The PDK used here is ASAP7 with modified .lib files: the timing, capacitance and power values were changed, while the .lef, .gds and wire RC files are unchanged. All results below are for the modified .lib, and differ from what the original PDK gives.

File: config.mk
export PLATFORM = asap7
export DESIGN_NAME = time_set_editor
export DESIGN_NICKNAME = d
export VERILOG_FILES = /design/src/rtl/time_set_editor_pkg.sv /design/src/rtl/time_set_editor_bcd_field_counter.sv /design/src/rtl/time_set_editor.sv
export SDC_FILE = /design/constraint.sdc
export NUM_CORES = 1
export LEC_CHECK = 0
export BUFFER_PORTS_ARGS = -buffer_cell BUFx3_ASAP7_75t_R
export CORE_UTILIZATION = 56
export CORNER = TC
export CTS_BUF_LIST = BUFx16f_ASAP7_75t_R
export CTS_CLUSTER_DIAMETER = 30
export DETAILED_ROUTE_END_ITERATION = 7
export PLACE_DENSITY = 0.86
export SLEW_MARGIN = 20
export SYNTH_ARGS = -nofsm -noshare
export SYNTH_HDL_FRONTEND = slang
export SYNTH_SLANG_ARGS = --single-unit
export TC_NLDM_LIB_FILES = /design/modified/asap7sc7p5t_AO_RVT_TT_nldm_211120.lib /design/modified/asap7sc7p5t_INVBUF_RVT_TT_nldm_220122.lib /design/modified/asap7sc7p5t_OA_RVT_TT_nldm_211120.lib /design/modified/asap7sc7p5t_SIMPLE_RVT_TT_nldm_211120.lib /design/modified/asap7sc7p5t_SEQ_RVT_TT_nldm_220123.lib
File: constraint.sdc
# times in ps, capacitances in fF
create_clock -name clk -period 510 [get_ports clk]
set_clock_uncertainty 15 [all_clocks]
set_input_delay 76.5 -clock clk [delete_from_list [all_inputs] [get_ports clk]]
set_output_delay 76.5 -clock clk [all_outputs]
set_load 0.5 [all_outputs]
File: src/rtl/time_set_editor_pkg.sv
// Shared definitions for the time-set editor: FSM state encoding, field
// selector encodings and the BCD maxima of the three time fields.
package time_set_editor_pkg;

  typedef enum logic [1:0] {
    IDLE   = 2'd0,
    EDIT   = 2'd1,
    COMMIT = 2'd2
  } state_t;

  localparam logic [1:0] FIELD_HH = 2'd0;
  localparam logic [1:0] FIELD_MM = 2'd1;
  localparam logic [1:0] FIELD_SS = 2'd2;
  localparam int         NUM_FIELDS = 3;

  localparam logic [7:0] BCD_HOUR_MAX   = 8'h23;
  localparam logic [7:0] BCD_MINSEC_MAX = 8'h59;

endpackage

File: src/rtl/time_set_editor_bcd_field_counter.sv
// bcd_field_counter: one two-digit BCD field with wrap at MAX.
//   clk, reset : clock, synchronous active-high reset (value -> 8'h00)
//   load       : capture load_val (highest priority, stored as-is)
//   inc, dec   : step +1 / -1 in BCD; both together leave value unchanged
//   value      : registered BCD value
module bcd_field_counter #(
  parameter logic [7:0] MAX = 8'h59
) (
  input  logic       clk,
  input  logic       reset,
  input  logic       load,
  input  logic [7:0] load_val,
  input  logic       inc,
  input  logic       dec,
  output logic [7:0] value
);

  logic [7:0] nxt_up, nxt_dn;

  always_comb begin
    // At or above MAX wraps to zero, so an out-of-range loaded value
    // recovers on its first increment.
    nxt_up = 8'h00;
    if (value < MAX) begin
      if (value[3:0] >= 4'd9) nxt_up = {value[7:4] + 4'd1, 4'd0};
      else                    nxt_up = value + 8'd1;
    end
    nxt_dn = MAX;
    if (value != 8'h00) begin
      if (value[3:0] == 4'd0) nxt_dn = {value[7:4] - 4'd1, 4'd9};
      else                    nxt_dn = value - 8'd1;
    end
  end

  always_ff @(posedge clk) begin
    if (reset)             value <= 8'h00;
    else if (load)         value <= load_val;
    else if (inc && !dec)  value <= nxt_up;
    else if (dec && !inc)  value <= nxt_dn;
  end

endmodule

File: src/rtl/time_set_editor.sv
// time_set_editor: button-driven editor for an hh:mm:ss BCD time.
//   clk, reset          : clock, synchronous active-high reset
//   edit_en             : level, high requests edit mode
//   pulse_up/down       : +1 / -1 on the selected field (EDIT only)
//   pulse_left/right    : move field selection (EDIT only)
//   load, load_hh/mm/ss : capture the current time (IDLE only)
//   hh, mm, ss          : registered edited time in BCD
//   field_sel           : 0 hours, 1 minutes, 2 seconds
//   editing, commit     : high in EDIT / one-cycle strobe in COMMIT
module time_set_editor
  import time_set_editor_pkg::*;
#(
  parameter logic [7:0] HOUR_MAX   = BCD_HOUR_MAX,
  parameter logic [7:0] MINSEC_MAX = BCD_MINSEC_MAX
) (
  input  logic       clk,
  input  logic       reset,
  input  logic       edit_en,
  input  logic       pulse_up,
  input  logic       pulse_down,
  input  logic       pulse_left,
  input  logic       pulse_right,
  input  logic       load,
  input  logic [7:0] load_hh,
  input  logic [7:0] load_mm,
  input  logic [7:0] load_ss,
  output logic [7:0] hh,
  output logic [7:0] mm,
  output logic [7:0] ss,
  output logic [1:0] field_sel,
  output logic       editing,
  output logic       commit
);

  state_t     state, state_nxt;
  logic [1:0] sel_nxt;

  logic [NUM_FIELDS-1:0][7:0] load_vals, vals;

  assign load_vals = {load_ss, load_mm, load_hh};

  always_ff @(posedge clk) begin
    if (reset) begin
      state     <= IDLE;
      field_sel <= FIELD_HH;
    end else begin
      state     <= state_nxt;
      field_sel <= sel_nxt;
    end
  end

  always_comb begin
    state_nxt = state;
    sel_nxt   = field_sel;
    case (state)
      IDLE: if (edit_en) begin
        state_nxt = EDIT;
        sel_nxt   = FIELD_HH;
      end
      EDIT: begin
        if (!edit_en) state_nxt = COMMIT;
        if (pulse_right && !pulse_left)
          sel_nxt = (field_sel == FIELD_SS) ? FIELD_HH : field_sel + 2'd1;
        else if (pulse_left && !pulse_right)
          sel_nxt = (field_sel == FIELD_HH) ? FIELD_SS : field_sel - 2'd1;
      end
      default: state_nxt = IDLE;
    endcase
  end

  assign editing = (state == EDIT);
  assign commit  = (state == COMMIT);

  // Value pulses use the registered field_sel, i.e. the field selected
  // before any simultaneous move.
  for (genvar f = 0; f < NUM_FIELDS; f++) begin : g_field
    localparam logic [7:0] FMAX = (f == 0) ? HOUR_MAX : MINSEC_MAX;
    logic hit;
    assign hit = editing && (field_sel == 2'(f));

    bcd_field_counter #(.MAX(FMAX)) u_cnt (
      .clk      (clk),
      .reset    (reset),
      .load     ((state == IDLE) && load),
      .load_val (load_vals[f]),
      .inc      (hit && pulse_up),
      .dec      (hit && pulse_down),
      .value    (vals[f])
    );
  end

  assign hh = vals[0];
  assign mm = vals[1];
  assign ss = vals[2];

endmodule

File: asap7_excerpts/config.mk
# From asap7/config.mk (excerpt)
# A value set with ?= is a default, which the design's own settings replace.
export DONT_USE_CELLS          = *x1p*_ASAP7* *xp*_ASAP7*
export DONT_USE_CELLS          += SDF* ICG*
export PLACE_DENSITY ?= 0.60
export MIN_ROUTING_LAYER       ?= M2
export MIN_CLK_ROUTING_LAYER   ?= M4
export MAX_ROUTING_LAYER       ?= M7
File: asap7_excerpts/tech.lef
# From asap7/lef/asap7_tech_1x_201209.lef (excerpt)
LAYER M2
  TYPE ROUTING ;
  DIRECTION HORIZONTAL ;
  WIDTH 0.018 ;
  PITCH 0.045 0.036 ;
END M2
LAYER M3
  TYPE ROUTING ;
  DIRECTION VERTICAL ;
  PITCH 0.036 ;
  WIDTH 0.018 ;
END M3
LAYER M4
  TYPE ROUTING ;
  DIRECTION HORIZONTAL ;
  PITCH 0.048 ;
  WIDTH 0.024 ;
END M4
LAYER M5
  TYPE ROUTING ;
  DIRECTION VERTICAL ;
  PITCH 0.048 ;
  WIDTH 0.024 ;
END M5
LAYER M6
  TYPE ROUTING ;
  DIRECTION HORIZONTAL ;
  PITCH 0.064 ;
  WIDTH 0.032 ;
END M6
LAYER M7
  TYPE ROUTING ;
  DIRECTION VERTICAL ;
  PITCH 0.064 ;
  WIDTH 0.032 ;
  TYPE ROUTING ;
  DIRECTION VERTICAL ;
END M7
# From asap7/lef/asap7sc7p5t_28_R_1x_220121a.lef (excerpt)
SITE asap7sc7p5t
  CLASS CORE ;
  SIZE 0.054 BY 0.270 ;
END asap7sc7p5t
File: asap7_excerpts/setRC.tcl
# From asap7/setRC.tcl (excerpt)
# Resistance in kohm and capacitance in fF, per um of wire. Final timing uses extracted values instead.
set_layer_rc -layer M2 -resistance 4.62311E-02 -capacitance 1.84542E-01
set_layer_rc -layer M3 -resistance 3.63251E-02 -capacitance 1.53955E-01
set_layer_rc -layer M4 -resistance 2.03083E-02 -capacitance 1.89434E-01
set_layer_rc -layer M5 -resistance 1.93005E-02 -capacitance 1.71593E-01
set_layer_rc -layer M6 -resistance 1.18619E-02 -capacitance 1.76146E-01
set_layer_rc -layer M7 -resistance 1.25311E-02 -capacitance 1.47030E-01
set_wire_rc -signal -resistance 3.23151E-02 -capacitance 1.73323E-01
set_wire_rc -clock -resistance 5.13971E-02 -capacitance 1.44549E-01
File: asap7_excerpts/modified/cells.lib
/* modified .lib: these are not the original PDK's values */
/* Excerpt of the modified library that the flow read. It holds, for a selection of cell families,
   the type with the most instances after synthesis (run 1). Some cells of the worst setup path
   after synthesis (run 1) are included. Delay tables are given for some arcs of that path, cut to
   the rows and columns near its slews and loads. Of an arc's conditions, only those that set its
   delay on the path are kept. Further tables are examples, with their first few index points only.
   Units and nominal conditions, the same in each file, are given once. Other cells, attributes and
   tables are omitted. */
/* /design/modified/asap7sc7p5t_AO_RVT_TT_nldm_211120.lib (modified) */
library (asap7sc7p5t_AO_RVT_TT_nldm_211120) {
  delay_model : table_lookup;
  capacitive_load_unit (1,ff);
  leakage_power_unit : "1pW";
  time_unit : "1ps";
  voltage_unit : "1V";
  nom_voltage : 0.7;
  lu_table_template (delay_template_7x7_x1) {
    variable_1 : input_net_transition;
    variable_2 : total_output_net_capacitance;
  }
  cell (AO21x1_ASAP7_75t_R) {
    area : 0.08748;
    leakage_power () {
      value : 100.706;
    }
    pin (Y) {
      direction : output;
      function : "(A1 * A2) + (B)";
    }
    pin (A1) {
      direction : input;
      capacitance : 0.43926;
    }
    pin (A2) {
      direction : input;
      capacitance : 0.450316;
    }
    pin (B) {
      direction : input;
      capacitance : 0.450882;
    }
  }
  cell (AO32x1_ASAP7_75t_R) {
    area : 0.11664;
    pin (Y) {
      direction : output;
      function : "(A1 * A2 * A3) + (B1 * B2)";
      timing () {
        related_pin : "B2";
        timing_sense : positive_unate;
        timing_type : combinational;
        when : "(A1 * A2 * !A3 * B1)";
        cell_rise (delay_template_7x7_x1) {
          index_1 ("10, 20");
          index_2 ("0.72, 1.44");
          values ( \
            "29.5354, 34.437", \
            "32.333, 37.2285" \
          );
        }
      }
    }
    pin (A1) {
      direction : input;
      capacitance : 0.396895;
    }
    pin (A2) {
      direction : input;
      capacitance : 0.329329;
    }
    pin (A3) {
      direction : input;
      capacitance : 0.367608;
    }
    pin (B1) {
      direction : input;
      capacitance : 0.35001;
    }
    pin (B2) {
      direction : input;
      capacitance : 0.316895;
    }
  }
}
/* /design/modified/asap7sc7p5t_INVBUF_RVT_TT_nldm_220122.lib (modified) */
library (asap7sc7p5t_INVBUF_RVT_TT_nldm_211120) {
  lu_table_template (delay_template_7x7_x1) {
    variable_1 : input_net_transition;
    variable_2 : total_output_net_capacitance;
  }
  cell (BUFx2_ASAP7_75t_R) {
    area : 0.0729;
    leakage_power () {
      value : 69.5773;
    }
    pin (Y) {
      direction : output;
      function : "A";
    }
    pin (A) {
      direction : input;
      capacitance : 0.598392;
    }
  }
  cell (BUFx3_ASAP7_75t_R) {
    area : 0.08748;
    pin (Y) {
      direction : output;
      function : "A";
      timing () {
        related_pin : "A";
        timing_sense : positive_unate;
        timing_type : combinational;
        cell_rise (delay_template_7x7_x1) {
          index_1 ("10, 20");
          index_2 ("1.44, 2.88, 5.76");
          values ( \
            "22.4115, 25.5491, 31.0756", \
            "26.7231, 29.8295, 35.3189" \
          );
        }
      }
    }
    pin (A) {
      direction : input;
      capacitance : 0.705141;
    }
  }
  cell (INVx1_ASAP7_75t_R) {
    area : 0.04374;
    leakage_power () {
      value : 28.6489;
    }
    pin (Y) {
      direction : output;
      function : "!A";
      timing () {
        related_pin : "A";
        timing_sense : negative_unate;
        timing_type : combinational;
        cell_rise (delay_template_7x7_x1) {
          index_1 ("5, 10");
          index_2 ("0.72, 1.44, 2.88");
          values ( \
            "11.3968, 16.2381, 25.6996", \
            "14.3539, 19.1662, 28.5663" \
          );
        }
      }
    }
    pin (A) {
      direction : input;
      capacitance : 0.613729;
    }
  }
}
/* /design/modified/asap7sc7p5t_OA_RVT_TT_nldm_211120.lib (modified) */
library (asap7sc7p5t_OA_RVT_TT_nldm_211120) {
  lu_table_template (delay_template_7x7_x1) {
    variable_1 : input_net_transition;
    variable_2 : total_output_net_capacitance;
  }
  power_lut_template (power_template_7x7_x1) {
    variable_1 : input_transition_time;
    variable_2 : total_output_net_capacitance;
  }
  cell (OA211x2_ASAP7_75t_R) {
    area : 0.11664;
    pin (Y) {
      direction : output;
      function : "(A1 * B * C) + (A2 * B * C)";
      timing () {
        related_pin : "B";
        timing_sense : positive_unate;
        timing_type : combinational;
        when : "(A1 * !A2 * C)";
        cell_rise (delay_template_7x7_x1) {
          index_1 ("20, 40, 80");
          index_2 ("1.44, 2.88");
          values ( \
            "47.3547, 53.7717", \
            "54.6766, 60.9753", \
            "64.9859, 71.604" \
          );
        }
      }
    }
    pin (A1) {
      direction : input;
      capacitance : 0.527139;
    }
    pin (A2) {
      direction : input;
      capacitance : 0.558261;
    }
    pin (B) {
      direction : input;
      capacitance : 0.425317;
    }
    pin (C) {
      direction : input;
      capacitance : 0.43681;
    }
  }
  cell (OA21x2_ASAP7_75t_R) {
    area : 0.10206;
    leakage_power () {
      value : 122.697;
    }
    pin (Y) {
      direction : output;
      function : "(A1 * B) + (A2 * B)";
      internal_power () {
        related_pin : "B";
        when : "(!A1 * A2)";
        rise_power (power_template_7x7_x1) {
          index_1 ("5, 10");
          index_2 ("1.44, 2.88, 5.76");
          values ( \
            "0.0875323, 0.0917623, 0.0960539", \
            "0.0856662, 0.0897687, 0.09417" \
          );
        }
      }
    }
    pin (A1) {
      direction : input;
      capacitance : 0.599059;
    }
    pin (A2) {
      direction : input;
      capacitance : 0.631682;
    }
    pin (B) {
      direction : input;
      capacitance : 0.618466;
    }
  }
}
/* /design/modified/asap7sc7p5t_SIMPLE_RVT_TT_nldm_211120.lib (modified) */
library (asap7sc7p5t_SIMPLE_RVT_TT_nldm_211120) {
  lu_table_template (delay_template_7x7_x1) {
    variable_1 : input_net_transition;
    variable_2 : total_output_net_capacitance;
  }
  power_lut_template (power_template_7x7_x1) {
    variable_1 : input_transition_time;
    variable_2 : total_output_net_capacitance;
  }
  cell (AND2x2_ASAP7_75t_R) {
    area : 0.08748;
    pin (Y) {
      direction : output;
      function : "(A * B)";
      timing () {
        related_pin : "B";
        timing_sense : positive_unate;
        timing_type : combinational;
        cell_fall (delay_template_7x7_x1) {
          index_1 ("20, 40, 80");
          index_2 ("1.44, 2.88, 5.76, 11.52");
          values ( \
            "26.3223, 29.661, 35.3954, 45.8314", \
            "33.2992, 36.7538, 42.4705, 52.9896", \
            "43.1261, 46.8064, 52.8531, 63.5219" \
          );
        }
      }
    }
    pin (A) {
      direction : input;
      capacitance : 0.497826;
    }
    pin (B) {
      direction : input;
      capacitance : 0.542112;
    }
  }
  cell (AND3x1_ASAP7_75t_R) {
    area : 0.08748;
    leakage_power () {
      value : 66.5016;
    }
    pin (Y) {
      direction : output;
      function : "(A * B * C)";
      internal_power () {
        related_pin : "C";
        rise_power (power_template_7x7_x1) {
          index_1 ("5, 10, 20");
          index_2 ("0.72, 1.44");
          values ( \
            "0.0634589, 0.066227", \
            "0.0613721, 0.0640134", \
            "0.0582956, 0.0606921" \
          );
        }
      }
    }
    pin (A) {
      direction : input;
      capacitance : 0.607448;
    }
    pin (B) {
      direction : input;
      capacitance : 0.569605;
    }
    pin (C) {
      direction : input;
      capacitance : 0.568859;
    }
  }
  cell (NAND2x1_ASAP7_75t_R) {
    area : 0.08748;
    leakage_power () {
      value : 95.7973;
    }
    pin (Y) {
      direction : output;
      function : "(!A) + (!B)";
    }
    pin (A) {
      direction : input;
      capacitance : 1.04959;
    }
    pin (B) {
      direction : input;
      capacitance : 1.04975;
    }
  }
  cell (NAND2x2_ASAP7_75t_R) {
    area : 0.1458;
    pin (Y) {
      direction : output;
      function : "(!A) + (!B)";
      timing () {
        related_pin : "B";
        timing_sense : negative_unate;
        timing_type : combinational;
        cell_rise (delay_template_7x7_x1) {
          index_1 ("20, 40");
          index_2 ("2.88, 5.76, 11.52");
          values ( \
            "25.7173, 34.6581, 52.2091", \
            "34.4225, 45.7248, 63.8579" \
          );
        }
      }
    }
    pin (A) {
      direction : input;
      capacitance : 2.03737;
    }
    pin (B) {
      direction : input;
      capacitance : 2.16189;
    }
  }
  cell (NOR2x1_ASAP7_75t_R) {
    area : 0.08748;
    leakage_power () {
      value : 50.8789;
    }
    pin (Y) {
      direction : output;
      function : "(!A * !B)";
      timing () {
        related_pin : "A";
        timing_sense : negative_unate;
        timing_type : combinational;
        cell_rise (delay_template_7x7_x1) {
          index_1 ("5, 10");
          index_2 ("0.72, 1.44, 2.88");
          values ( \
            "15.0038, 19.5394, 28.4746", \
            "17.4345, 22.0059, 30.9876" \
          );
        }
      }
    }
    pin (A) {
      direction : input;
      capacitance : 1.05143;
    }
    pin (B) {
      direction : input;
      capacitance : 1.06804;
    }
  }
  cell (OR3x1_ASAP7_75t_R) {
    area : 0.08748;
    leakage_power () {
      value : 56.3083;
    }
    pin (Y) {
      direction : output;
      function : "(A) + (B) + (C)";
    }
    pin (A) {
      direction : input;
      capacitance : 0.66249;
    }
    pin (B) {
      direction : input;
      capacitance : 0.619429;
    }
    pin (C) {
      direction : input;
      capacitance : 0.61975;
    }
  }
  cell (OR5x2_ASAP7_75t_R) {
    area : 0.13122;
    pin (Y) {
      direction : output;
      function : "(A) + (B) + (C) + (D) + (E)";
      timing () {
        related_pin : "E";
        timing_sense : positive_unate;
        timing_type : combinational;
        cell_fall (delay_template_7x7_x1) {
          index_1 ("20, 40");
          index_2 ("1.44, 2.88, 5.76, 11.52");
          values ( \
            "65.2022, 70.9798, 79.9818, 94.3597", \
            "68.7303, 74.5127, 83.5308, 97.9097" \
          );
        }
      }
    }
    pin (A) {
      direction : input;
      capacitance : 0.579158;
    }
    pin (B) {
      direction : input;
      capacitance : 0.525815;
    }
    pin (C) {
      direction : input;
      capacitance : 0.52375;
    }
    pin (D) {
      direction : input;
      capacitance : 0.52545;
    }
    pin (E) {
      direction : input;
      capacitance : 0.566936;
    }
  }
  cell (XNOR2x2_ASAP7_75t_R) {
    area : 0.16038;
    leakage_power () {
      value : 132.461;
    }
    pin (Y) {
      direction : output;
      function : "(A * B) + (!A * !B)";
      timing () {
        related_pin : "A";
        timing_sense : positive_unate;
        timing_type : combinational;
        when : "B";
        cell_rise (delay_template_7x7_x1) {
          index_1 ("5, 10, 20");
          index_2 ("1.44, 2.88, 5.76");
          values ( \
            "25.0254, 29.2488, 36.5017", \
            "26.3449, 30.5677, 37.8221", \
            "28.914, 33.1229, 40.3502" \
          );
        }
      }
    }
    pin (A) {
      direction : input;
      capacitance : 1.03101;
    }
    pin (B) {
      direction : input;
      capacitance : 0.996769;
    }
  }
}
/* /design/modified/asap7sc7p5t_SEQ_RVT_TT_nldm_220123.lib (modified) */
library (asap7sc7p5t_SEQ_RVT_TT_nldm_220123) {
  lu_table_template (delay_template_7x7) {
    variable_1 : input_net_transition;
    variable_2 : total_output_net_capacitance;
  }
  power_lut_template (passive_power_template_7x1) {
    variable_1 : input_transition_time;
  }
  cell (DFFHQNx1_ASAP7_75t_R) {
    area : 0.2916;
    leakage_power () {
      value : 112.571;
    }
    pin (QN) {
      direction : output;
      function : "IQN";
      timing () {
        related_pin : "CLK";
        timing_sense : non_unate;
        timing_type : rising_edge;
        cell_rise (delay_template_7x7) {
          index_1 ("5, 10, 20");
          index_2 ("0.72, 1.44");
          values ( \
            "48.2922, 53.3113", \
            "50.0696, 55.0944", \
            "53.4257, 58.4519" \
          );
        }
      }
    }
    pin (CLK) {
      direction : input;
      capacitance : 0.498473;
      internal_power () {
        when : "(!D * !QN)";
        fall_power (passive_power_template_7x1) {
          index_1 ("5, 10");
          values ( \
            "0.424639, 0.4221" \
          );
        }
      }
    }
    pin (D) {
      direction : input;
      capacitance : 0.586763;
    }
    ff (IQN,IQNN) {
      clocked_on : "CLK";
      next_state : "!D";
    }
  }
}
# results with the modified .lib
* Word-level counts from Yosys, hierarchy flattened
Cells that the tools add are included.
Operators by class: $add $sub $neg 14, order comparisons 6, equality and inequality tests 7, multiplexer cells 30, reductions and logical operators 40
Operators by type and width (count):
- 8-bit two-way mux | 21
- 8-bit by 1-bit adder with 8-bit output (second input constant) | 3
- 8-bit nonzero test | 3
- 8-bit by 1-bit subtractor with 8-bit output (second input constant) | 3
- 1-bit logical AND | 18
- 8-bit by 7-bit < comparator with 1-bit output (second input constant) | 2
- 2-bit two-way mux | 7
- 4-bit by 1-bit adder with 4-bit output (second input constant) | 3
- 4-bit greater-or-equal comparator (second input constant) | 3
- 4-bit zero test | 3
- 4-bit by 1-bit subtractor with 4-bit output (second input constant) | 3
- 3-bit nonzero test | 3
- 1-bit zero test | 8
- 8-bit by 6-bit < comparator with 1-bit output (second input constant) | 1
- 2-bit case mux with 2 select lines | 2
- 2-bit by 1-bit == test with 1-bit output (second input constant) | 2
- 2-bit == test (second input constant) | 2
- 2-bit zero test | 2
- 2-bit inequality test (second input constant) | 2
- 3-bit by 1-bit inequality test with 1-bit output (second input constant) | 1
- 3-bit AND reduction | 1
- 2-bit by 1-bit adder with 2-bit output (second input constant) | 1
- 2-bit AND reduction | 1
- 2-bit nonzero test | 1
- 2-bit by 1-bit subtractor with 2-bit output (second input constant) | 1
Word-level totals: register bits after elaboration 28, input bits 32, output and inout bits 28

* Longest topological paths before layout
Gate-level depths: netlist (run 1).
depth in word-level cells 8, depth in mapped cells 8, mapped depth without buffers 6

* By module
Synthesis (run 1) repeated with hierarchy kept, for this count alone.
Unflattened totals: cell total of the unflattened synthesis 327, area, all modules 37.675 µm²
Modules (own cells, without submodules):
- bcd_field_counter at g_field[1].u_cnt ... | times used 2, cells an instance 96, area each 11.241 µm², seq. area each 2.333 µm²
- bcd_field_counter at g_field[0].u_cnt | times used 1, cells an instance 96, area each 10.614 µm², seq. area each 2.333 µm²
- time_set_editor | times used 1, cells an instance 39, area each 4.578 µm², seq. area each 1.166 µm²

* Worst setup path before layout (run 1)
No wires, ideal clock.
path type reg-to-reg, start point register field_sel[1], end point register g_field[1].u_cnt.value[5], data arrival time 345.1 ps, setup slack 131.6 ps, stages on the path, launching flop included 9, path buffers 2, clock period less this slack 378.4 ps, cells stage by stage DFFHQNx1 -> BUFx6f -> NAND2x2 -> OR5x2 -> AND2x2 -> NAND2x2 -> OA211x2 -> AO32x1 -> BUFx3
On the way: cells in the longest elaborated chain, start to end 7, elaborated cells between the ends (all ways) 11, classes of those cells 1 x eq/ne; 2 x mux; 8 x reduce/logical
Ends and longest elaborated chain:
- from (decl) | RTL line time_set_editor.sv:30 | output logic [1:0] field_sel,
- from (signal assigned) | RTL line time_set_editor.sv:48 | field_sel <= sel_nxt;
- 2-bit by 1-bit == test with 1-bit output * | RTL line time_set_editor.sv:79 | assign hit = editing && (field_sel == 2'(f));
- 1-bit logical AND * | RTL line time_set_editor.sv:79
- 1-bit logical AND | RTL line time_set_editor.sv:87 | .dec (hit && pulse_down),
- 1-bit zero test | RTL line time_set_editor_bcd_field_counter.sv:38 | else if (inc && !dec) value <= nxt_up;
- 1-bit logical AND | RTL line time_set_editor_bcd_field_counter.sv:38
- 8-bit two-way mux | RTL line time_set_editor_bcd_field_counter.sv:38
- 8-bit two-way mux | RTL line time_set_editor_bcd_field_counter.sv:37 | else if (load) value <= load_val;
- to (signal assigned) | RTL line time_set_editor_bcd_field_counter.sv:37
- to (signal assigned) | RTL line time_set_editor_bcd_field_counter.sv:38
- to (signal assigned) | RTL line time_set_editor_bcd_field_counter.sv:39 | else if (dec && !inc) value <= nxt_dn;
- to (decl) | RTL line time_set_editor_bcd_field_counter.sv:15 | output logic [7:0] value
Every way passes the cells marked *; elsewhere a longest branch is shown, timed or not. A chain may end at the register's enable or synchronous reset.

* Final worst setup path (run 1)
start point register state[0], end point register g_field[1].u_cnt.value[1]
On the way: cells in the longest elaborated chain, start to end 7, elaborated cells between the ends (all ways) 13, classes of those cells 1 x eq/ne; 2 x mux; 10 x reduce/logical
Ends and longest elaborated chain:
- from (decl) | RTL line time_set_editor.sv:35 | state_t state, state_nxt;
- from (signal assigned) | RTL line time_set_editor.sv:47 | state <= state_nxt;
- 2-bit by 1-bit == test with 1-bit output | RTL line time_set_editor.sv:71 | assign editing = (state == EDIT);
- 1-bit logical AND | RTL line time_set_editor.sv:79
- 1-bit logical AND | RTL line time_set_editor.sv:87
- 1-bit zero test | RTL line time_set_editor_bcd_field_counter.sv:38
- 1-bit logical AND | RTL line time_set_editor_bcd_field_counter.sv:38
- 8-bit two-way mux | RTL line time_set_editor_bcd_field_counter.sv:38
- 8-bit two-way mux | RTL line time_set_editor_bcd_field_counter.sv:37
Parallel ways exist; a longest one is shown, timed or not.

* Use of the excerpt's cells after synthesis (run 1)
Instances and area:
- INVx1 | count 38, total area 1.662 µm²
- AND3x1 | count 29, total area 2.537 µm²
- DFFHQNx1 | count 28, total area 8.165 µm²
- OA21x2 | count 28, total area 2.858 µm²
- AO21x1 | count 26, total area 2.274 µm²
- OA211x2 | count 20, total area 2.333 µm²
- NAND2x1 | count 19, total area 1.662 µm²
- AND2x2 | count 15, total area 1.312 µm²
- OR3x1 | count 15, total area 1.312 µm²
- BUFx2 | count 15, total area 1.094 µm²
- XNOR2x2 | count 10, total area 1.604 µm²
- NOR2x1 | count 9, total area 0.787 µm²
- BUFx3 | count 7, total area 0.612 µm²
- AO32x1 | count 5, total area 0.583 µm²
- NAND2x2 | count 3, total area 0.437 µm²
- OR5x2 | count 2, total area 0.262 µm²
- types not in the excerpt (19) | count 60, total area 7.261 µm²
- all cells | count 329, total area 36.756 µm²

* Cell delays on the worst setup path before layout (run 1)
No wires, ideal clock.
Launch: path type reg-to-reg, launch clock arrival 0.0 ps
Arcs:
- DFFHQNx1 | arc CLK to QN, edge in and out rise to rise, slew at the input 0.0 ps, fanout 1, load capacitance 1.35 fF, cell delay 50.9 ps
- BUFx6f | arc A to Y, edge in and out rise to rise, slew at the input 24.6 ps, fanout 7, load capacitance 7.21 fF, cell delay 31.9 ps
- NAND2x2 | arc B to Y, edge in and out rise to fall, slew at the input 19.9 ps, fanout 4, load capacitance 2.27 fF, cell delay 18.2 ps
- OR5x2 | arc E to Y, edge in and out fall to fall, slew at the input 20.8 ps, fanout 6, load capacitance 3.20 fF, cell delay 72.1 ps
- AND2x2 | arc B to Y, edge in and out fall to fall, slew at the input 29.9 ps, fanout 6, load capacitance 4.32 fF, cell delay 36.0 ps
- NAND2x2 | arc B to Y, edge in and out fall to rise, slew at the input 21.1 ps, fanout 7, load capacitance 4.04 fF, cell delay 29.8 ps
- OA211x2 | arc B to Y, edge in and out rise to rise, slew at the input 46.9 ps, fanout 1, load capacitance 0.32 fF, cell delay 51.5 ps
- AO32x1 | arc B2 to Y, edge in and out rise to rise, slew at the input 15.6 ps, fanout 1, load capacitance 0.71 fF, cell delay 31.0 ps
- BUFx3 | arc A to Y, edge in and out rise to rise, slew at the input 17.0 ps, fanout 1, load capacitance 0.59 fF, cell delay 23.6 ps
End of the path: data arrival time 345.1 ps, data required time 476.8 ps, setup slack 131.6 ps

# results with the modified .lib
==> results.py, run 1 <==
metrics = {
    "status": {
        "run_status": "completed",
    },
    "cells_and_area": {
        "post_route_cells_drive_above_1_share_pct": 43.09,
        "finalNetCount": 402,
        "synthToLayoutAreaGrowth_pct": 16.11,
        "final_area_um2": 42.68,
        "num_antenna_cells": 0,
    },
    "yosys": {
        "syn_avg_cell_area_um2": 0.1117,
        "synth.lib_cells_used.distinct": 35,
        "synthesis.instances": 329,
        "synthTopCellsByArea": "DFFHQNx1_ASAP7_75t_R (22%), OA21x2_ASAP7_75t_R (7.8%), AND3x1_ASAP7_75t_R (6.9%), OA211x2_ASAP7_75t_R (6.3%), AO21x1_ASAP7_75t_R (6.2%)",
        "yosysWarningCount": 1,
        "synth_top_flop_cell": "DFFHQNx1_ASAP7_75t_R",
        "syn_nets": 361,
        "synth-async-reset-ratio_pct": 0,
        "synth_top_cell_area_share_pct": 22.21,
        "ys_seq_elements": 28,
        "synth_top_cell_by_area": "DFFHQNx1_ASAP7_75t_R",
        "seq_area_frac_synth_pct": 22.21,
        "post_synth_instance_area_um2": 36.76,
    },
    "floorplanning": {
        "fp.dieArea_um2": 102.0,
        "core.rowCount": 29,
        "boundaryPins": 60,
        "initial_utilization_pct": 58.34,
        "die_width_um": 10.10,
        "dieHeight_um": 10.10,
        "design.core.area_um2": 63.00,
    },
    "sta": {
        "number_of_setup_violations_in_the_final_report": 0,
        "finalCritPeriodShare_pct": 87.23,
        "finalCriticalPeriod_ps": 444.9,
        "fmax_mhz": 2248,
        "worst_slew_margin_rel_pct": 45.45,
        "timing.final.max_slew_violations": 0,
        "worst_pin_slew_ps": 174.5,
        "rsz0062_at_grt": "no",
        "layout_setup_ws_ps": 65.14,
        "finalHoldViolations": 0,
        "holdWs_ps": 36.42,
        "fin_tns_setup_ps": 0,
    },
    "clock_tree": {
        "clock_tree.root_cell": "BUFx16f_ASAP7_75t_R",
        "htree_num_levels": 1,
        "worst_skew_pair.late_latency_ps": 51,
        "postCtsHoldBufs": 0,
        "cts.path.max_buffers": 2,
        "worst_setup_hold_path_clk_slew_ps": 16,
        "cts-buffers-inserted": 3,
        "cts_sinks": 28,
        "cts_tree": "built",
        "setup_repair_bufs_after_cts": 0,
        "cts_resized": 0,
    },
    "detailed_routing": {
        "routed_via_density": 7.560,
        "drc": 0,
        "first_iter_violations": 64,
        "via_count": 3228,
        "m4_length_um": 94,
        "drtPass1Iterations": 4,
        "detail-route-antenna-nets": 0,
        "wire_per_inst_um": 1.897,
        "m3_wirelength_um": 402,
        "route.layer.m2.wl_um": 285,
        "routed_wl_um": 810,
    },
    "critical_path": {
        "crit_type": "reg2reg",
        "required_ps": 541,
        "critPathCaptureType": "flop",
        "critPathMaxFanout": 15,
        "arrival_worst_endpoint_ps": 476,
        "worst_setup_path_start_kind": "flop",
    },
    "global_route": {
        "grtUsagem2_pct": 21.90,
        "grt_usage_pct": 9.842,
        "grt_util_m4_pct": 2.717,
        "global_route_wire_length_before_repair_um": 1321,
        "grt_max_degree": 22,
        "grt_pass1_vias": 3039,
        "grt.busiest_layer": "M2",
        "global_routing_m3_resource_utilization_pct": 20.32,
        "grt.overflow.total": 0,
    },
    "placement": {
        "globalplace.congestion": 0.5628,
        "postPlaceCellArea_um2": 41.64,
        "hpwl_um": 622.2,
        "portBuffers": 59,
        "setup_ws_pre_cts_ps": 71.68,
    },
    "pwr": {
        "power-per-cell-area_nw_per_um2": 4433,
        "relative_contribution_of_the_clock_network_to_total_power_pct": 28.3,
        "internal_power_w": 0.0001119,
        "power_frac_comb_pct": 36.9,
        "cellLeakagePower_nw": 23.91,
        "power.switching_w": 0.00007723,
        "seqPwrFrac_pct": 34.8,
        "irDropWorstVdd_v": 0.001505,
        "sw_frac_of_total_pct": 40.82,
    },
    "min_path": {
        "min-delay-path-class": "in2reg",
    },
    "run": {
        "cap_viol_max_count": 0,
    },
}
## layout by cell type (no fill, tap or decap), types with 3 or more instances in the layout
cell                  instances
BUFx3_ASAP7_75t_R            61
INVx1_ASAP7_75t_R            38
AND3x1_ASAP7_75t_R           29
OA21x2_ASAP7_75t_R           28
DFFHQNx1_ASAP7_75t_R         28
AO21x1_ASAP7_75t_R           26
OA211x2_ASAP7_75t_R          20
NAND2x1_ASAP7_75t_R          19
AND4x1_ASAP7_75t_R           16
AND2x2_ASAP7_75t_R           15
OR3x1_ASAP7_75t_R            15
XNOR2x2_ASAP7_75t_R          10
NOR2x1_ASAP7_75t_R            9
OR2x2_ASAP7_75t_R             6
AO32x1_ASAP7_75t_R            5
OR5x1_ASAP7_75t_R             4
INVx2_ASAP7_75t_R             3
NAND2x2_ASAP7_75t_R           3
AO221x1_ASAP7_75t_R           3
OAI21x1_ASAP7_75t_R           3
AOI221x1_ASAP7_75t_R          3
XOR2x2_ASAP7_75t_R            3
AOI211x1_ASAP7_75t_R          3
BUFx16f_ASAP7_75t_R           3
## worst paths after layout
check	start	endpoint	slack [ps]	cells past startpoint
worst min register to register	g_field[0].u_cnt.value[4]$_SDFFE_PP0P_	g_field[0].u_cnt.value[4]$_SDFFE_PP0P_	63	1
worst max register to register	state[0]$_SDFFE_PP0P_	g_field[1].u_cnt.value[1]$_SDFFE_PP0P_	65	6
worst min-delay path	edit_en	state[0]$_SDFFE_PP0P_	36	2
worst max-delay path	state[0]$_SDFFE_PP0P_	g_field[1].u_cnt.value[1]$_SDFFE_PP0P_	65	6
## logic make-up after synthesis
logic type,Yosys count,share of synthesized area (%)
AO/OA/AOI/OAI,97,29.31
flip-flops,28,22.21
XOR/XNOR,13,5.672
AND/OR/NAND/NOR,125,31.97
buffers and inverters,66,10.83
## synthesized netlist by cell type (all sizes together) (5+ instances only)
library cell / instances
DFFHQN: 28
AND2: 15
AND4: 17
NAND2: 22
AO32: 5
AO21: 26
OA21: 28
OR5: 6
OA211: 20
XNOR2: 10
OR3: 15
NOR2: 10
AND3: 29
OR2: 6
INV: 41
BUF: 25
## stage by stage
| step | std cells | util, % | power, W |
|---|---|---|---|
| finish | 427 | 67.74 | 0.0001892 |
| global route | 427 | 67.74 | 0.0001957 |
| CTS | 427 | 67.74 | 0.0001887 |
| detailed placement | 423 | 66.10 | 0.0001361 |
| global placement | 423 | 66.10 | 0.0001354 |
| floorplan | 329 | - | 0.0001214 |
## flip-flops by register name (all words and copies together), names as in the netlist
name,count
g_field.u_cnt.value,24
field_sel,2
state,2
## power by group through the flow
stage | Clock (W) | Combinational [W] | Sequential [W]
6_report | 0.0000535 | 0.0000698 | 0.0000659
3_5_place_dp | 0 | 0.0000689 | 0.0000672
3_3_place_gp | 0 | 0.0000682 | 0.0000673
2_1_floorplan | 0 | 0.0000607 | 0.0000608
4_1_cts | 0.0000537 | 0.0000693 | 0.0000657
5_1_grt | 0.0000557 | 0.0000736 | 0.0000664
## metal layers
metal,part of all wire (%),vias up
M1,-,1256
M6,0,0
M4,12,34
M2,35,1709
M7,0,-
M3,50,229
M5,3.3,0
## worst max-delay path, stage by stage (launching register included)
cell	delay, ps
DFFHQNx1_ASAP7_75t_R	80
INVx1_ASAP7_75t_R	58
OR3x1_ASAP7_75t_R	83
OA211x2_ASAP7_75t_R	96
AO21x1_ASAP7_75t_R	31
OA21x2_ASAP7_75t_R	38
OA21x2_ASAP7_75t_R	38
## cell type report
cell class | instances | area [um2]
Timing Repair Buffer | 61 | 5.336
Sequential cell | 28 | 8.165
Multi-Input combinational cell | 235 | 24.61
Tap cell | 58 | 1.691
Clock inverter | 1 | 0.07290
Inverter | 41 | 1.837
Fill cell | 359 | 20.32
Clock buffer | 3 | 0.9623
No activity file was read; power rests on OpenSTA's default activity.
==> inputs of run 2 (changes only) <==
--- a/config.mk
+++ b/config.mk
@@ -5,13 +5,15 @@
 export SDC_FILE = /design/constraint.sdc
 export NUM_CORES = 1
 export LEC_CHECK = 0
+export ABC_AREA = 1
 export BUFFER_PORTS_ARGS = -buffer_cell BUFx3_ASAP7_75t_R
-export CORE_UTILIZATION = 56
+export CORE_UTILIZATION = 57
 export CORNER = TC
 export CTS_BUF_LIST = BUFx16f_ASAP7_75t_R
 export CTS_CLUSTER_DIAMETER = 30
 export DETAILED_ROUTE_END_ITERATION = 7
-export PLACE_DENSITY = 0.86
+export GPL_TIMING_DRIVEN = 0
+export PLACE_DENSITY = 0.87
 export SLEW_MARGIN = 20
 export SYNTH_ARGS = -nofsm -noshare
 export SYNTH_HDL_FRONTEND = slang
# results with the modified .lib
==> run 2 against run 1 <==
Net effect: sequential power is 4.9% lower; critical path type unchanged; critical path depth is 3 higher; count of clock-buffer cells in the layout stayed put; die area is 4.0% higher; total power is 8.2% higher; clock power is 2% lower; synthesized cell count is 7.3% higher; critical endpoint is now g_field[2].u_cnt.value[4]$_SDFFE_PP0P_.
==> results.py, run 2 <==
metrics = {
    "status": {
        "run_status": "completed",
    },
    "pwr": {
        "relative_contribution_of_the_clock_network_to_total_power_pct": 25.6,
        "power_frac_comb_pct": 43.8,
        "sw_frac_of_total_pct": 43.15,
        "cellLeakagePower_nw": 26.07,
        "power.switching_w": 0.00008830,
        "seqPwrFrac_pct": 30.6,
        "internal_power_w": 0.0001163,
        "power-per-cell-area_nw_per_um2": 4337,
        "irDropWorstVdd_v": 0.002306,
    },
    "detailed_routing": {
        "routed_wl_um": 798,
        "detail-route-antenna-nets": 0,
        "routed_via_density": 6.647,
        "m3_wirelength_um": 383,
        "first_iter_violations": 47,
        "m4_length_um": 71,
        "via_count": 3164,
        "route.layer.m2.wl_um": 305,
        "drc": 0,
        "wire_per_inst_um": 1.676,
        "drtPass1Iterations": 4,
    },
    "placement": {
        "portBuffers": 59,
        "globalplace.congestion": 0.5503,
        "hpwl_um": 645.8,
    },
    "cells_and_area": {
        "final_cell_mix": "BUFx3_ASAP7_75t_R (60), AOI21x1_ASAP7_75t_R (55), INVx1_ASAP7_75t_R (52)",
        "register_with_the_most_flip_flops": "g_field.u_cnt.value",
        "finalNetCount": 449,
        "num_antenna_cells": 0,
        "largest_register_ffs": 24,
        "post_route_cells_drive_above_1_share_pct": 34.38,
        "synthToLayoutAreaGrowth_pct": 20.20,
        "top_regs": "g_field.u_cnt.value: 24 flops, field_sel: 2 flops, state: 2 flops",
        "n_fill_cell": 368,
        "mostFrequentLayoutCell": "BUFx3_ASAP7_75t_R",
    },
    "global_route": {
        "grt.overflow.total": 0,
        "global_route_wire_length_before_repair_um": 1350,
        "grt_usage_pct": 9.420,
        "grt_max_degree": 16,
        "grt_pass1_vias": 3049,
    },
    "min_path": {
        "hold_path.startpoint": "edit_en",
        "min-delay-path-class": "in2reg",
    },
    "clock_tree": {
        "clock_tree.root_cell": "BUFx16f_ASAP7_75t_R",
        "cts_sinks": 28,
        "cts.path.max_buffers": 2,
        "setup_repair_bufs_after_cts": 0,
        "cts_resized": 0,
        "worst_skew_pair.late_latency_ps": 51,
        "postCtsHoldBufs": 0,
        "cts_tree": "built",
        "cts-buffers-inserted": 3,
        "worst_setup_hold_path_clk_slew_ps": 17,
        "htree_num_levels": 1,
    },
    "yosys": {
        "post_synth_instance_area_um2": 39.26,
        "syn_nets": 385,
        "yosysMostFrequentCell": "AOI21x1_ASAP7_75t_R",
        "synth_top_flop_cell": "DFFHQNx1_ASAP7_75t_R",
        "synthesis.instances": 353,
        "synth.lib_cells_used.distinct": 32,
        "synth-async-reset-ratio_pct": 0,
        "synthTopCellsByArea": "DFFHQNx1_ASAP7_75t_R (21%), AOI21x1_ASAP7_75t_R (16%), AND2x2_ASAP7_75t_R (6.9%), AO21x1_ASAP7_75t_R (6.7%), NAND2x1_ASAP7_75t_R (6.0%)",
        "post_synth_most_frequent_cells": "AOI21x1_ASAP7_75t_R (55), INVx1_ASAP7_75t_R (52), AND2x2_ASAP7_75t_R (31)",
        "yosysWarningCount": 1,
        "seq_area_frac_synth_pct": 20.79,
        "syn_avg_cell_area_um2": 0.1112,
        "ys_seq_elements": 28,
        "synth_top_cell_area_share_pct": 20.79,
        "synth_top_cell_by_area": "DFFHQNx1_ASAP7_75t_R",
    },
    "critical_path": {
        "rr_endpoint": "g_field[2].u_cnt.value[4]$_SDFFE_PP0P_",
        "critPathCaptureType": "flop",
        "arrival_worst_endpoint_ps": 393,
        "worst_setup_path_start_kind": "flop",
        "cp-endpoint": "g_field[2].u_cnt.value[4]$_SDFFE_PP0P_",
        "reg2reg_slack_ps": 140,
        "critPathMaxFanout": 10,
        "logic_depth_of_the_worst_register_to_register_path": 9,
        "worst_setup_path_startpoint": "field_sel[1]$_SDFFE_PP0P_",
        "crit_type": "reg2reg",
        "worst_r2r_startpoint": "field_sel[1]$_SDFFE_PP0P_",
        "required_ps": 532,
    },
    "sta": {
        "fmax_mhz": 2701,
        "worst_slew_margin_rel_pct": 73.72,
        "timing.final.max_slew_violations": 0,
        "holdWs_ps": 33.36,
        "number_of_setup_violations_in_the_final_report": 0,
        "finalCriticalPeriod_ps": 370.2,
        "finalHoldViolations": 0,
        "fin_tns_setup_ps": 0,
        "worst_pin_slew_ps": 84.10,
        "finalCritPeriodShare_pct": 72.60,
        "rsz0062_at_grt": "no",
    },
    "floorplanning": {
        "design.core.area_um2": 66.92,
        "die_width_um": 10.30,
        "boundaryPins": 60,
        "core.rowCount": 30,
        "dieHeight_um": 10.30,
        "initial_utilization_pct": 58.67,
        "fp.dieArea_um2": 106.1,
    },
    "run": {
        "cap_viol_max_count": 0,
    },
}
==> run 2: cell count changes in the layout (fill, tap and decap cells not counted), moves of 14 or more <==
cell | previous run | this run
AND2x2_ASAP7_75t_R | 15 | 31
OA21x2_ASAP7_75t_R | 28 | 4
OA211x2_ASAP7_75t_R | 20 | 0
INVx1_ASAP7_75t_R | 38 | 52
AND4x1_ASAP7_75t_R | 16 | 1
AOI21x1_ASAP7_75t_R | 2 | 55
==> run 2: area by class of cell <==
| class | count | area (um2) | area share (%) |
|---|---|---|---|
| clock inverters | 1 | 0.05832 | 0.1236 |
| multi-input cells | 256 | 27.12 | 57.46 |
| inverters | 58 | 2.683 | 5.684 |
| plain buffers | 11 | 1.298 | 2.749 |
| repair buffers | 59 | 5.161 | 10.94 |
| clock buffers | 3 | 0.9623 | 2.039 |
| flip-flops and latches | 28 | 8.165 | 17.30 |
| well taps | 60 | 1.750 | 3.707 |
==> run 2: metrics by stage <==
| stage | total power [W] | instances | area [um2] | setup slack, ps | util, % |
|---|---|---|---|---|---|
| after floorplan | 0.0001338 | 353 | 39.26 | 162.2 | - |
| after CTS | 0.0002048 | 476 | 47.20 | 142.1 | 70.52 |
| final | 0.0002047 | 476 | 47.20 | 139.8 | 70.52 |
| after detailed placement | 0.0001535 | 472 | 46.17 | 132.4 | 69.00 |
| after global placement | 0.0001521 | 472 | 46.17 | 133.6 | 69.00 |
| after global routing | 0.0002124 | 476 | 47.20 | 128.2 | 70.52 |
==> run 2: worst min-delay path by stage <==
stage | depth (start not counted) | slack [ps] | to
floorplan | 2 | 63 | g_field[1].u_cnt.value[7]$_SDFFE_PP0P_
global placement | 2 | 66 | g_field[1].u_cnt.value[7]$_SDFFE_PP0P_
detailed placement | 1 | 67 | state[0]$_SDFFE_PP0P_
CTS | 2 | 33 | state[0]$_SDFFE_PP0P_
global route | 2 | 33 | state[0]$_SDFFE_PP0P_
finish | 2 | 33 | state[0]$_SDFFE_PP0P_
==> run 2: critical path: stages (launching register included) <==
cell	delay, ps
DFFHQNx1_ASAP7_75t_R	79
INVx5_ASAP7_75t_R	31
AND2x4_ASAP7_75t_R	27
AND3x1_ASAP7_75t_R	30
BUFx6f_ASAP7_75t_R	31
NOR2x2_ASAP7_75t_R	33
AND2x4_ASAP7_75t_R	35
BUFx12f_ASAP7_75t_R	26
AO21x1_ASAP7_75t_R	29
AOI21x1_ASAP7_75t_R	17
==> run 2: metal layers <==
layer | part of all wire, % | track usage, % | vias to the layer above
M1 | - | - | 1293
M2 | 38 | 21.53 | 1638
M3 | 48 | 18.74 | 198
M4 | 8.9 | 2.246 | 35
M5 | 4.8 | 3.154 | 0
M6 | 0 | 0 | 0
M7 | 0 | 0 | -
==> run 2: power by group through the flow <==
stage	clock network [W]	registers (W)	logic [W]
after floorplan	0	0.0000631	0.0000707
after global placement	0	0.0000641	0.0000880
after detailed placement	0	0.0000643	0.0000892
after CTS	0.0000526	0.0000627	0.0000894
after global routing	0.0000545	0.0000633	0.0000947
final	0.0000524	0.0000627	0.0000895
==> run 2: cell families after synthesis <==
group | synth area share (%)
simple gates | 30.86
compound gates | 32.90
buf+inv | 10.14
flops | 20.79
xor+xnor | 5.310
